==> config.mk <==
export PLATFORM = asap7
export DESIGN_NAME = pipe_hazard_scoreboard
export DESIGN_NICKNAME = d
export VERILOG_FILES = /design/src/rtl/pipe_hazard_scoreboard_pkg.sv /design/src/rtl/hazard_slot_match.sv /design/src/rtl/pipe_hazard_scoreboard.sv
export SDC_FILE = /design/constraint.sdc
export NUM_CORES = 1
export LEC_CHECK = 0
export ABC_CLOCK_PERIOD_IN_PS = 557
export CAP_MARGIN = 20
export CORE_MARGIN = 1
export CORE_UTILIZATION = 60
export CORNER = TC
export CTS_BUF_LIST = BUFx16f_ASAP7_75t_R
export CTS_CLUSTER_DIAMETER = 8
export CTS_CLUSTER_SIZE = 20
export DETAILED_ROUTE_END_ITERATION = 7
export DONT_BUFFER_PORTS = 1
export PLACE_DENSITY_LB_ADDON = 0.12
export SYNTH_ARGS = -nofsm -noshare
export SYNTH_HDL_FRONTEND = slang
export SYNTH_HIERARCHICAL = 1
export SYNTH_MINIMUM_KEEP_SIZE = 0
export SYNTH_SLANG_ARGS = --single-unit
export TNS_END_PERCENT = 100
==> constraint.sdc <==
# times in ps, capacitances in fF
create_clock -name clk -period 557 [get_ports clk]
set_clock_uncertainty 20 [all_clocks]
set_input_delay 83.55 -clock clk [delete_from_list [all_inputs] [get_ports clk]]
set_output_delay 83.55 -clock clk [all_outputs]
set_load 1 [all_outputs]
==> src/rtl/pipe_hazard_scoreboard_pkg.sv <==
// Shared pipeline types: in-flight slot record and operand-forward select encodings.
// Combinational helpers only; no state, no latency, no backpressure.
package pipe_hazard_scoreboard_pkg;

  // Slot dest is stored at a fixed width so one record type serves every REG_AW <= DEST_W.
  localparam int DEST_W = 8;

  typedef struct packed {
    logic              valid;
    logic [DEST_W-1:0] dest;
    logic              is_load;
  } slot_t;

  typedef logic [2:0] fwd_sel_t;

  localparam fwd_sel_t FWD_RF = 3'd0;

  function automatic fwd_sel_t slot_to_fwd(input logic [2:0] idx);
    return idx + 3'd1;
  endfunction

endpackage

==> src/rtl/hazard_slot_match.sv <==
// Compares one source register against every in-flight slot; reports any hit,
// the youngest hitting slot and whether slot 0 hits as a load. Purely combinational.
module hazard_slot_match
  import pipe_hazard_scoreboard_pkg::*;
#(
  parameter int STAGES = 2,
  parameter int REG_AW = 4
) (
  input  slot_t [STAGES-1:0] slots,
  input  logic [REG_AW-1:0]  src,
  input  logic               src_en,
  output logic               any_match,
  output logic [2:0]         youngest_idx,
  output logic               load_match
);

  logic [STAGES-1:0] hit;

  always_comb begin
    for (int k = 0; k < STAGES; k++) begin
      hit[k] = src_en & slots[k].valid & (slots[k].dest == DEST_W'(src));
    end
  end

  // Walk oldest to youngest so the lowest index is the one left standing.
  always_comb begin
    any_match    = 1'b0;
    youngest_idx = 3'd0;
    for (int k = STAGES - 1; k >= 0; k--) begin
      if (hit[k]) begin
        any_match    = 1'b1;
        youngest_idx = 3'(k);
      end
    end
    load_match = hit[0] & slots[0].is_load;
  end

endmodule

==> src/rtl/pipe_hazard_scoreboard.sv <==
// ID-stage hazard scoreboard: tracks STAGES in-flight writers, raises hazard and forward selects.
// Zero-cycle hazard/fwd_sel; mem_wait freezes slots and stall_cnt. Macro HAZARD_FWD_EN enables forwarding.
module pipe_hazard_scoreboard
  import pipe_hazard_scoreboard_pkg::*;
#(
  parameter int STAGES = 2,
  parameter int REG_AW = 4,
  parameter int CNT_W  = 16
) (
  input  logic              clk,
  input  logic              rst,
  input  logic              id_valid,
  input  logic              id_wb_en,
  input  logic              id_mem_r_en,
  input  logic [REG_AW-1:0] id_dest,
  input  logic [REG_AW-1:0] src1,
  input  logic [REG_AW-1:0] src2,
  input  logic              two_src,
  input  logic              flush,
  input  logic              mem_wait,
  input  logic              cnt_clr,
  output logic              hazard,
  output logic [2:0]        fwd_sel1,
  output logic [2:0]        fwd_sel2,
  output logic [CNT_W-1:0]  stall_cnt
);

  slot_t [STAGES-1:0] slot_q;
  slot_t              slot_new;

  logic       any1, any2;
  logic       ld1, ld2;
  logic [2:0] idx1, idx2;

  hazard_slot_match #(.STAGES(STAGES), .REG_AW(REG_AW)) u_match1 (
    .slots        (slot_q),
    .src          (src1),
    .src_en       (1'b1),
    .any_match    (any1),
    .youngest_idx (idx1),
    .load_match   (ld1)
  );

  hazard_slot_match #(.STAGES(STAGES), .REG_AW(REG_AW)) u_match2 (
    .slots        (slot_q),
    .src          (src2),
    .src_en       (two_src),
    .any_match    (any2),
    .youngest_idx (idx2),
    .load_match   (ld2)
  );

`ifdef HAZARD_FWD_EN
  // Only a load still in EXE cannot be bypassed; everything else forwards.
  always_comb begin
    hazard   = id_valid & ~flush & (ld1 | ld2);
    fwd_sel1 = (hazard || !any1) ? FWD_RF : slot_to_fwd(idx1);
    fwd_sel2 = (hazard || !any2) ? FWD_RF : slot_to_fwd(idx2);
  end
`else
  logic unused_fwd;
  assign unused_fwd = ^{idx1, idx2, ld1, ld2};

  always_comb begin
    hazard   = id_valid & ~flush & (any1 | any2);
    fwd_sel1 = FWD_RF;
    fwd_sel2 = FWD_RF;
  end
`endif

  // A stalled or flushed ID instruction enters EXE as a bubble.
  always_comb begin
    slot_new         = '0;
    slot_new.valid   = id_valid & id_wb_en & ~hazard & ~flush;
    slot_new.dest    = DEST_W'(id_dest);
    slot_new.is_load = id_mem_r_en;
  end

  always_ff @(posedge clk or negedge rst) begin
    if (!rst) begin
      slot_q    <= '0;
      stall_cnt <= '0;
    end else begin
      if (!mem_wait) begin
        for (int k = 1; k < STAGES; k++) begin
          slot_q[k] <= slot_q[k-1];
        end
        slot_q[0] <= slot_new;
      end
      if (cnt_clr) begin
        stall_cnt <= '0;
      end else if (hazard && !mem_wait && (stall_cnt != '1)) begin
        stall_cnt <= stall_cnt + CNT_W'(1);
      end
    end
  end

endmodule

==> results of run 1 <==
==> power by group through the flow <==
stage                     clock network [W]  logic [W]  registers [W]
after global routing              0.0000587  0.0000192      0.0000388
final                             0.0000570  0.0000182      0.0000387
after floorplan                           0  0.0000182      0.0000392
after CTS                         0.0000576  0.0000181      0.0000387
after detailed placement                  0  0.0000180      0.0000394
after global placement                    0  0.0000174      0.0000393
==> metrics by stage <==
step           setup WS, ps  cells  utilization
3_3_place_gp            126    271        0.691
4_1_cts                 123    275        0.717
3_5_place_dp            121    271        0.691
2_1_floorplan           164    235            -
5_1_grt                 114    275        0.717
6_report                124    275        0.717
==> critical path, stage by stage (launching register included) <==
cell         delay [ps]
DFFASRHQNx1          55
INVx1                24
XOR2x2               32
OR5x1                50
NOR2x1               14
AO31x2               27
OR2x2                22
AND4x1               38
OAI21x1              51
OR4x2                60
AOI211x1             16
==> final cells by class <==
type	count	area, um^2	area share
clock buffers	3	0.962	0.0336
multi-input cells	112	12.6	0.440
well taps	46	1.34	0.0469
inverters	37	1.62	0.0566
tie cells	50	2.19	0.0765
flip-flops and latches	26	9.86	0.345
clock inverters	1	0.0583	0.00204
==> registers in the layout (all words and copies together), names as in the netlist <==
| signal | flops |
|---|---|
| stall_cnt | 16 |
| slot_q | 10 |
==> worst min path at each step <==
stage	start	end	slack, ps	depth (start not counted)
floorplan	stall_cnt[7]	stall_cnt[7]	39	1
global placement	stall_cnt[7]	stall_cnt[7]	41	1
detailed placement	stall_cnt[7]	stall_cnt[7]	41	1
CTS	rst	stall_cnt[2]	2	0
global route	rst	stall_cnt[2]	2	0
finish	rst	stall_cnt[1]	3	0
==> placed cells by master, fill, tap and decap left out, types with 7 or more instances in the layout <==
cell / count
AND2x2: 9
OR3x1: 9
DFFASRHQNx1: 26
OAI21x1: 7
NAND2x1: 9
INVx1: 37
TIEHIx1: 28
OR4x1: 8
TIELOx1: 22
XNOR2x2: 11
OA21x2: 7
==> routing by layer <==
metal | track usage | vias up | share of wire
M1 | - | 634 | -
M5 | 0.0328 | 0 | 0.066
M6 | 0 | 0 | 0
M2 | 0.170 | 879 | 0.34
M4 | 0.0288 | 28 | 0.11
M3 | 0.167 | 116 | 0.49
M7 | 0 | - | 0
==> run_results.csv, run 1 <==
group,metric,value,unit
place,post_dp_cell_area,27.6,um^2
worst_hold_path,min-delay-path-class,"in2async",
power,power_density_relative_to_cell_area,3980,nW/um^2
power,post_layout_power,0.000114,W
clock_tree,tritoncts,"built",
worst_setup_path,critical_path_fanout_max,15,
worst_setup_path,critPathKind,"reg2reg",
drt,routedLengthm2,148,um
drt,antenna_violation_net_count_after_detailed_routing,0,
clock_tree,cts.htree.levels,1,
place,post-dp-hpwl,363,um
sta,grt_setup_unrepaired,"no",
drt,drt_first_iter_violations,22,
finish,nets_finish,251,
floorplan,fp.dieW,8.46,um
power,cell_leakage_power,18.8,nW
clock_tree,cts.clk_slew.worst_paths,11,ps
power,relative_contribution_of_the_clock_network_to_total_power,0.500,
clock_tree,clock_insertion_delay_at_the_later_pin_of_the_skew_report,37,ps
drt,routed-wl-m4,47,um
synthesis,yosysWarningCount,34,
place,gp_congestion,0.527,
worst_setup_path,endpoint_kind,"flop",
clock_tree,hold_buffers,0,
clock_tree,numCtsBuffers,3,
worst_setup_path,timing.rr.end,"stall_cnt[11]",
floorplan,placement_rows,23,
clock_tree,post-cts-setup-buffers,0,
sta,worst_margin_slew,129,ps
flow_run,drv_cap,0,
sta,slew_headroom,0.598,
power,fraction_of_power_consumed_by_combinational_cells,0.160,
status,status,"finished clean",
power,ir_drop,2060,uV
finish,drive_gt1_frac,0.240,
power,power_frac_seq,0.340,
drt,drt_first_pass_iters,3,
floorplan,coreArea,39.9,um^2
worst_setup_path,start_kind,"flop",
power,internal-power,0.0000851,W
finish,flow.area_growth_from_synthesis,14.3,%
worst_setup_path,worst_flop_to_flop_path_startpoint,"slot_q[2]",
sta,fin_crit,433,ps
sta,final_min_period_over_clock_period,0.777,
global_routing,grt_pass1_wl,733,um
floorplan,initial_core_util,0.627,
synthesis,mappedNetlistArea,25.0,um^2
power,switching_power,0.0000288,W
floorplan,floorplan.die_area,71.6,um^2
sta,tns_setup,0,ps
global_routing,grt_usage,0.0812,
worst_setup_path,worst-endpoint-arrival,429,ps
sta,fmax,2.31,GHz
clock_tree,postCtsResizedCells,0,
clock_tree,ctsLongestPathBuffers,2,
worst_setup_path,regToRegSetupSlack,124,ps
sta,timing.final.max_slew_violations,0,
drt,dr_total_vias,1657,
drt,dr_wl_m3,215,um
global_routing,grt_remaining_overflow,0,
drt,routed_wl,441,um
drt,vias_per_cell,6.03,
floorplan,io-pin-count,44,
clock_tree,numClockSinks,26,
drt,drc_errors,0,
floorplan,die_h,8.46,um
worst_setup_path,r2r_cells,10,
power,sw_frac_of_total,0.253,
synthesis,synthesis.instances,189,
sta,hold_slack,2.51,ps
global_routing,grt_pass1_vias,1655,
finish,antenna_cells_inserted,0,
place,place.port_buffers,0,
worst_setup_path,worst_setup_path_endpoint,"stall_cnt[11]",
sta,finalHoldViolations,0,
synthesis,syn_avg_cell_area,0.132,um^2
finish,n_fill_cell,222,
clock_tree,cts_root_buf,"BUFx16f",
worst_setup_path,startpoint,"slot_q[2]",
global_routing,grt_start_max_net_pins,27,
drt,wire_per_inst,1.60,um
worst_setup_path,critical_path_required,553,ps
sta,finalSetupViolCount,0,
finish,post-route-cell-area,28.6,um^2
(Power assumes the default switching activity.)
==> inputs of run 2 (changes only) <==
--- a/config.mk
+++ b/config.mk
@@ -5,7 +5,7 @@
 export SDC_FILE = /design/constraint.sdc
 export NUM_CORES = 1
 export LEC_CHECK = 0
-export ABC_CLOCK_PERIOD_IN_PS = 557
+export ABC_CLOCK_PERIOD_IN_PS = 404
 export CAP_MARGIN = 20
 export CORE_MARGIN = 1
 export CORE_UTILIZATION = 60
==> constraint.sdc (replaced) <==
# times in ps, capacitances in fF
create_clock -name clk -period 404 [get_ports clk]
set_clock_uncertainty 20 [all_clocks]
set_input_delay 60.6 -clock clk [delete_from_list [all_inputs] [get_ports clk]]
set_output_delay 60.6 -clock clk [all_outputs]
set_load 1 [all_outputs]
==> run 2 against run 1 <==
Sequential cell count did not move. Combinational power rose by 53%. Hold slack improved by 5.2 ps. Clock power rose by 40%. Sequential share of layout area fell by 0.91 points. Cell count rose by 2.9%.
==> run_results.csv, run 2 (same netlist as run 1, synthesis figures left out) <==
group,metric,value,unit
drt,antenna_violation_net_count_after_detailed_routing,0,
floorplan,die_h,8.46,um
floorplan,coreArea,39.9,um^2
floorplan,io-pin-count,44,
drt,wire_per_inst,1.54,um
floorplan,initial_core_util,0.627,
finish,flow.area_growth_from_synthesis,17.4,%
drt,drt_first_iter_violations,62,
worst_setup_path,critical_path_fanout_max,4,
finish,post-route-cell-area,29.4,um^2
clock_tree,tritoncts,"built",
place,gp_congestion,0.541,
sta,fin_crit,396,ps
clock_tree,ctsLongestPathBuffers,2,
power,sw_frac_of_total,0.262,
floorplan,floorplan.die_area,71.6,um^2
global_routing,grt_pass1_vias,1622,
drt,drt_first_pass_iters,3,
sta,final_min_period_over_clock_period,0.980,
power,fraction_of_power_consumed_by_combinational_cells,0.173,
status,status,"finished clean",
worst_setup_path,start_kind,"flop",
clock_tree,cts_root_buf,"BUFx16f",
finish,largestRegisters,"stall_cnt (16), slot_q (10)",
power,power_density_relative_to_cell_area,5490,nW/um^2
sta,finalSetupViolCount,0,
power,relative_contribution_of_the_clock_network_to_total_power,0.495,
worst_hold_path,worst_hold_path.num_cells,1,
power,ir_drop,2720,uV
place,post-dp-hpwl,356,um
drt,drc_errors,0,
floorplan,placement_rows,23,
worst_hold_path,min-delay-path-class,"in2reg",
sta,hold_slack,7.74,ps
clock_tree,cts.clk_slew.worst_paths,11,ps
finish,layout.cells.most_common,"INVx1",
sta,grt_setup_unrepaired,"no",
global_routing,grt_start_max_net_pins,27,
worst_setup_path,endpoint_kind,"flop",
global_routing,grt_remaining_overflow,0,
drt,dr_total_vias,1683,
finish,antenna_cells_inserted,0,
floorplan,fp.dieW,8.46,um
clock_tree,clock_insertion_delay_at_the_later_pin_of_the_skew_report,38,ps
drt,vias_per_cell,5.95,
global_routing,grt_usage,0.0816,
finish,drive_gt1_frac,0.274,
power,internal-power,0.000119,W
finish,largest_register_ffs,16,
finish,nets_finish,259,
clock_tree,numCtsBuffers,3,
power,cell_leakage_power,20.2,nW
sta,tns_setup,0,ps
place,place.port_buffers,0,
worst_setup_path,worst-endpoint-arrival,407,ps
worst_setup_path,critical_path_required,415,ps
global_routing,grt_pass1_wl,719,um
worst_setup_path,r2r_cells,11,
finish,commonest_cells_after_routing_fill_and_taps_aside,"INVx1, TIEHIx1, DFFASRHQNx1, TIELOx1, XNOR2x2",
power,switching_power,0.0000422,W
worst_setup_path,critPathKind,"reg2reg",
place,post_dp_cell_area,28.1,um^2
sta,finalHoldViolations,0,
flow_run,drv_cap,0,
clock_tree,numClockSinks,26,
finish,max_flop_register,"stall_cnt",
drt,routed_wl,435,um
clock_tree,cts.htree.levels,1,
sta,worst_margin_slew,112,ps
power,power_frac_seq,0.332,
sta,fmax,2.52,GHz
sta,slew_headroom,0.649,
sta,timing.final.max_slew_violations,0,
-- run 2: cell types whose count changed in the layout (fill, tap and decap cells not counted) --
cell	delta
BUFx2	+2
INVx2	+1
BUFx6f	+1
INVx1	-2
BUFx3	+5
INVx3	+1
-- run 2: path summary, 6_finish.rpt --
| check | slack [ps] | start | to |
|---|---|---|---|
| max | 8 | slot_q[4] | stall_cnt[12] |
| min | 8 | id_dest[3] | slot_q[4] |
| max in group asynchronous | 319 | rst | slot_q[1] |
| min in group asynchronous | 20 | rst | stall_cnt[3] |
| max reg2reg | 8 | slot_q[4] | stall_cnt[12] |
| min reg2reg | 42 | stall_cnt[7] | stall_cnt[7] |
-- run 2: metal layers --
metal,global-route usage,wire [um]
M7,0,0
M6,0,0
M5,0.0391,30
M4,0.0372,54
M3,0.162,208
M2,0.165,141
-- run 2: power by group through the flow --
| stage | sequential, W | combinational (W) | clock (W) |
|---|---|---|---|
| CTS | 0.0000534 | 0.0000273 | 0.0000809 |
| detailed placement | 0.0000543 | 0.0000253 | 0 |
| floorplan | 0.0000541 | 0.0000251 | 0 |
| global route | 0.0000536 | 0.0000296 | 0.0000827 |
| global placement | 0.0000542 | 0.0000248 | 0 |
| finish | 0.0000535 | 0.0000279 | 0.0000798 |
-- run 2: what timing repair did --
| item | CTS | global route |
|---|---|---|
| resized for setup | 0 | 2 |
| endpoints found under the hold margin | 29 | 0 |
| hold buffers | 2 | 0 |
| setup buffers | 0 | 1 |
| setup endpoints to repair | 0 | 4 |
-- run 2: cell type report --
class                   instances  area (um^2)
clock buffers                   3        0.962
inverters                      37         1.65
well taps                      46         1.34
tie cells                      50         2.19
flip-flops and latches         26         9.86
fillers                       210         10.5
multi-input cells             112         12.6
clock inverters                 1       0.0729
repair buffers                  8        0.729
-- run 2: critical path, cell delays in order, from the launching register on --
cell and delay (ps):
DFFASRHQNx1 55, INVx1 21, XOR2x2 30, OR5x1 48
NOR2x1 14, AO31x2 27, OR2x2 22, AND4x1 38
OAI21x1 24, BUFx3 26, OR3x1 29, OA211x2 35
-- run 2: metrics by stage --
step,worst slack [ps],power (W),util,cells
5_1_grt,1.25,0.000166,0.736,283
6_report,7.92,0.000161,0.736,283
3_3_place_gp,5.85,0.0000790,0.704,276
3_5_place_dp,2.23,0.0000796,0.704,276
2_1_floorplan,16.4,0.0000792,-,235
4_1_cts,5.15,0.000162,0.733,282
==> inputs of run 3 (changes only) <==
--- a/config.mk
+++ b/config.mk
@@ -5,6 +5,7 @@
 export SDC_FILE = /design/constraint.sdc
 export NUM_CORES = 1
 export LEC_CHECK = 0
+export ABC_AREA = 1
 export ABC_CLOCK_PERIOD_IN_PS = 404
 export CAP_MARGIN = 20
 export CORE_MARGIN = 1
==> run 3 against run 2 <==
Fmax rose by 2.8%. Count of clock-buffer cells in the layout unchanged. Critical path depth grew 3. Combinational power grew 61%. Synthesized area grew 41%. Cell count increased by 40%. Sequential power barely moved. Via count rose by 32%.
==> run_results.csv, run 3 <==
group,metric,value,unit
finish,antenna_cells_inserted,0,
sta,timing.final.max_slew_violations,0,
global_routing,grt_pass1_wl,909,um
finish,nets_finish,363,
place,place.port_buffers,0,
place,gp_congestion,0.538,
floorplan,placement_rows,28,
finish,drive_gt1_frac,0.182,
power,cell_leakage_power,25.8,nW
drt,drc_errors,0,
clock_tree,numCtsBuffers,3,
drt,vias_per_cell,5.58,
worst_hold_path,hold_path_startpoint,"id_dest[3]",
place,post-dp-hpwl,451,um
clock_tree,cts.clk_slew.worst_paths,12,ps
global_routing,grt_usage,0.0774,
status,status,"finished clean",
sta,hold_slack,6.50,ps
sta,final_min_period_over_clock_period,0.954,
synthesis,synthesis.instances,298,
finish,commonest_cells_after_routing_fill_and_taps_aside,"INVx1, NOR2x1, NAND2x1, TIEHIx1, DFFASRHQNx1",
finish,largestRegisters,"stall_cnt (16), slot_q (10)",
worst_hold_path,min-delay-path-class,"in2reg",
worst_setup_path,critPathKind,"reg2reg",
floorplan,floorplan.die_area,93.7,um^2
sta,fin_crit,385,ps
sta,worst_margin_slew,114,ps
clock_tree,tritoncts,"built",
clock_tree,numClockSinks,26,
drt,antenna_violation_net_count_after_detailed_routing,0,
sta,finalHoldViolations,0,
clock_tree,ctsLongestPathBuffers,2,
synthesis,mappedNetlistArea,35.4,um^2
global_routing,grt_start_max_net_pins,27,
power,ir_drop,2320,uV
global_routing,grt_pass1_vias,2185,
worst_setup_path,endpoint_kind,"flop",
power,post_layout_power,0.000179,W
worst_setup_path,critical_path_fanout_max,13,
drt,drt_first_iter_violations,66,
drt,routed_wl,544,um
finish,largest_register_ffs,16,
floorplan,fp.dieW,9.68,um
global_routing,grt_remaining_overflow,0,
floorplan,die_h,9.68,um
finish,flow.area_growth_from_synthesis,11.3,%
worst_setup_path,start_kind,"flop",
clock_tree,cts.htree.levels,1,
finish,layout.cells.most_common,"INVx1",
clock_tree,clock_insertion_delay_at_the_later_pin_of_the_skew_report,38,ps
floorplan,io-pin-count,44,
synthesis,yosysWarningCount,34,
clock_tree,post-cts-setup-buffers,0,
floorplan,coreArea,57.6,um^2
sta,tns_setup,0,ps
sta,fmax,2.59,GHz
worst_setup_path,worst_flop_to_flop_path_startpoint,"slot_q[9]",
floorplan,initial_core_util,0.614,
sta,slew_headroom,0.642,
sta,finalSetupViolCount,0,
synthesis,syn_avg_cell_area,0.119,um^2
drt,wire_per_inst,1.37,um
clock_tree,cts_root_buf,"BUFx16f",
power,power_density_relative_to_cell_area,4550,nW/um^2
worst_setup_path,startpoint,"slot_q[9]",
sta,grt_setup_unrepaired,"no",
drt,drt_first_pass_iters,3,
worst_setup_path,critical_path_required,404,ps
worst_setup_path,worst-endpoint-arrival,385,ps
drt,dr_total_vias,2215,
finish,max_flop_register,"stall_cnt",
flow_run,drv_cap,0,
## run 3: what timing repair did
action                     4_1_cts  5_1_grt
hold buffers                     2        0
gates resized for setup          0        3
setup endpoints to repair        0        5
hold endpoints to repair        29        0
## run 3: path summary, 6_finish.rpt
path / slack [ps] / endpoint / cells past startpoint
max in group asynchronous: 318 / slot_q[14] / 1
hold / removal: 6 / slot_q[4] / 1
setup reg to reg: 19 / stall_cnt[12] / 14
min in group asynchronous: 19 / stall_cnt[1] / 1
setup / recovery: 19 / stall_cnt[12] / 14
hold reg to reg: 55 / slot_q[19] / 2
## run 3: area by class of cell
cell class / instances / area (um^2)
clock buffers: 3 / 0.962
clock inverters: 1 / 0.0729
inverters: 67 / 3.27
fillers: 344 / 18.2
tie cells: 50 / 2.19
multi-input cells: 186 / 20.7
repair buffers: 8 / 0.671
well taps: 56 / 1.63
flip-flops and latches: 26 / 9.86
## run 3: routing by layer
metal,up-vias,track usage,wire length [um]
M1,913,-,-
M2,1171,0.183,212
M3,107,0.144,241
M4,24,0.0306,62
M5,0,0.0230,27
M6,0,0,0
M7,-,0,0
## run 3: power breakdown
part,switching [W],internal (W),total [W]
combinational,0.0000304,0.0000144,0.0000448
sequential,0.00000168,0.0000517,0.0000534
clock,0.0000283,0.0000525,0.0000808
## run 3: through the flow
step	setup slack (ps)	util	cell area, um^2	instances
floorplan	25.2	-	37.4	344
finish	18.6	0.684	39.4	397
global placement	16.3	0.663	38.1	391
detailed placement	13.2	0.663	38.1	391
CTS	13.4	0.683	39.3	397
global route	0.0418	0.684	39.4	397
## run 3: critical path, cell delays in order, from the launching register on
cell         delay [ps]
DFFASRHQNx1          61
INVx1                29
NAND2x2              16
INVx1                11
NAND2x1              12
NOR2x1               17
NAND3x2              21
NAND2x2              10
OR2x2                28
NAND3x1              19
INVx1                28
AOI21x1              19
BUFx3                38
NOR2x1               22
NOR2x1               13
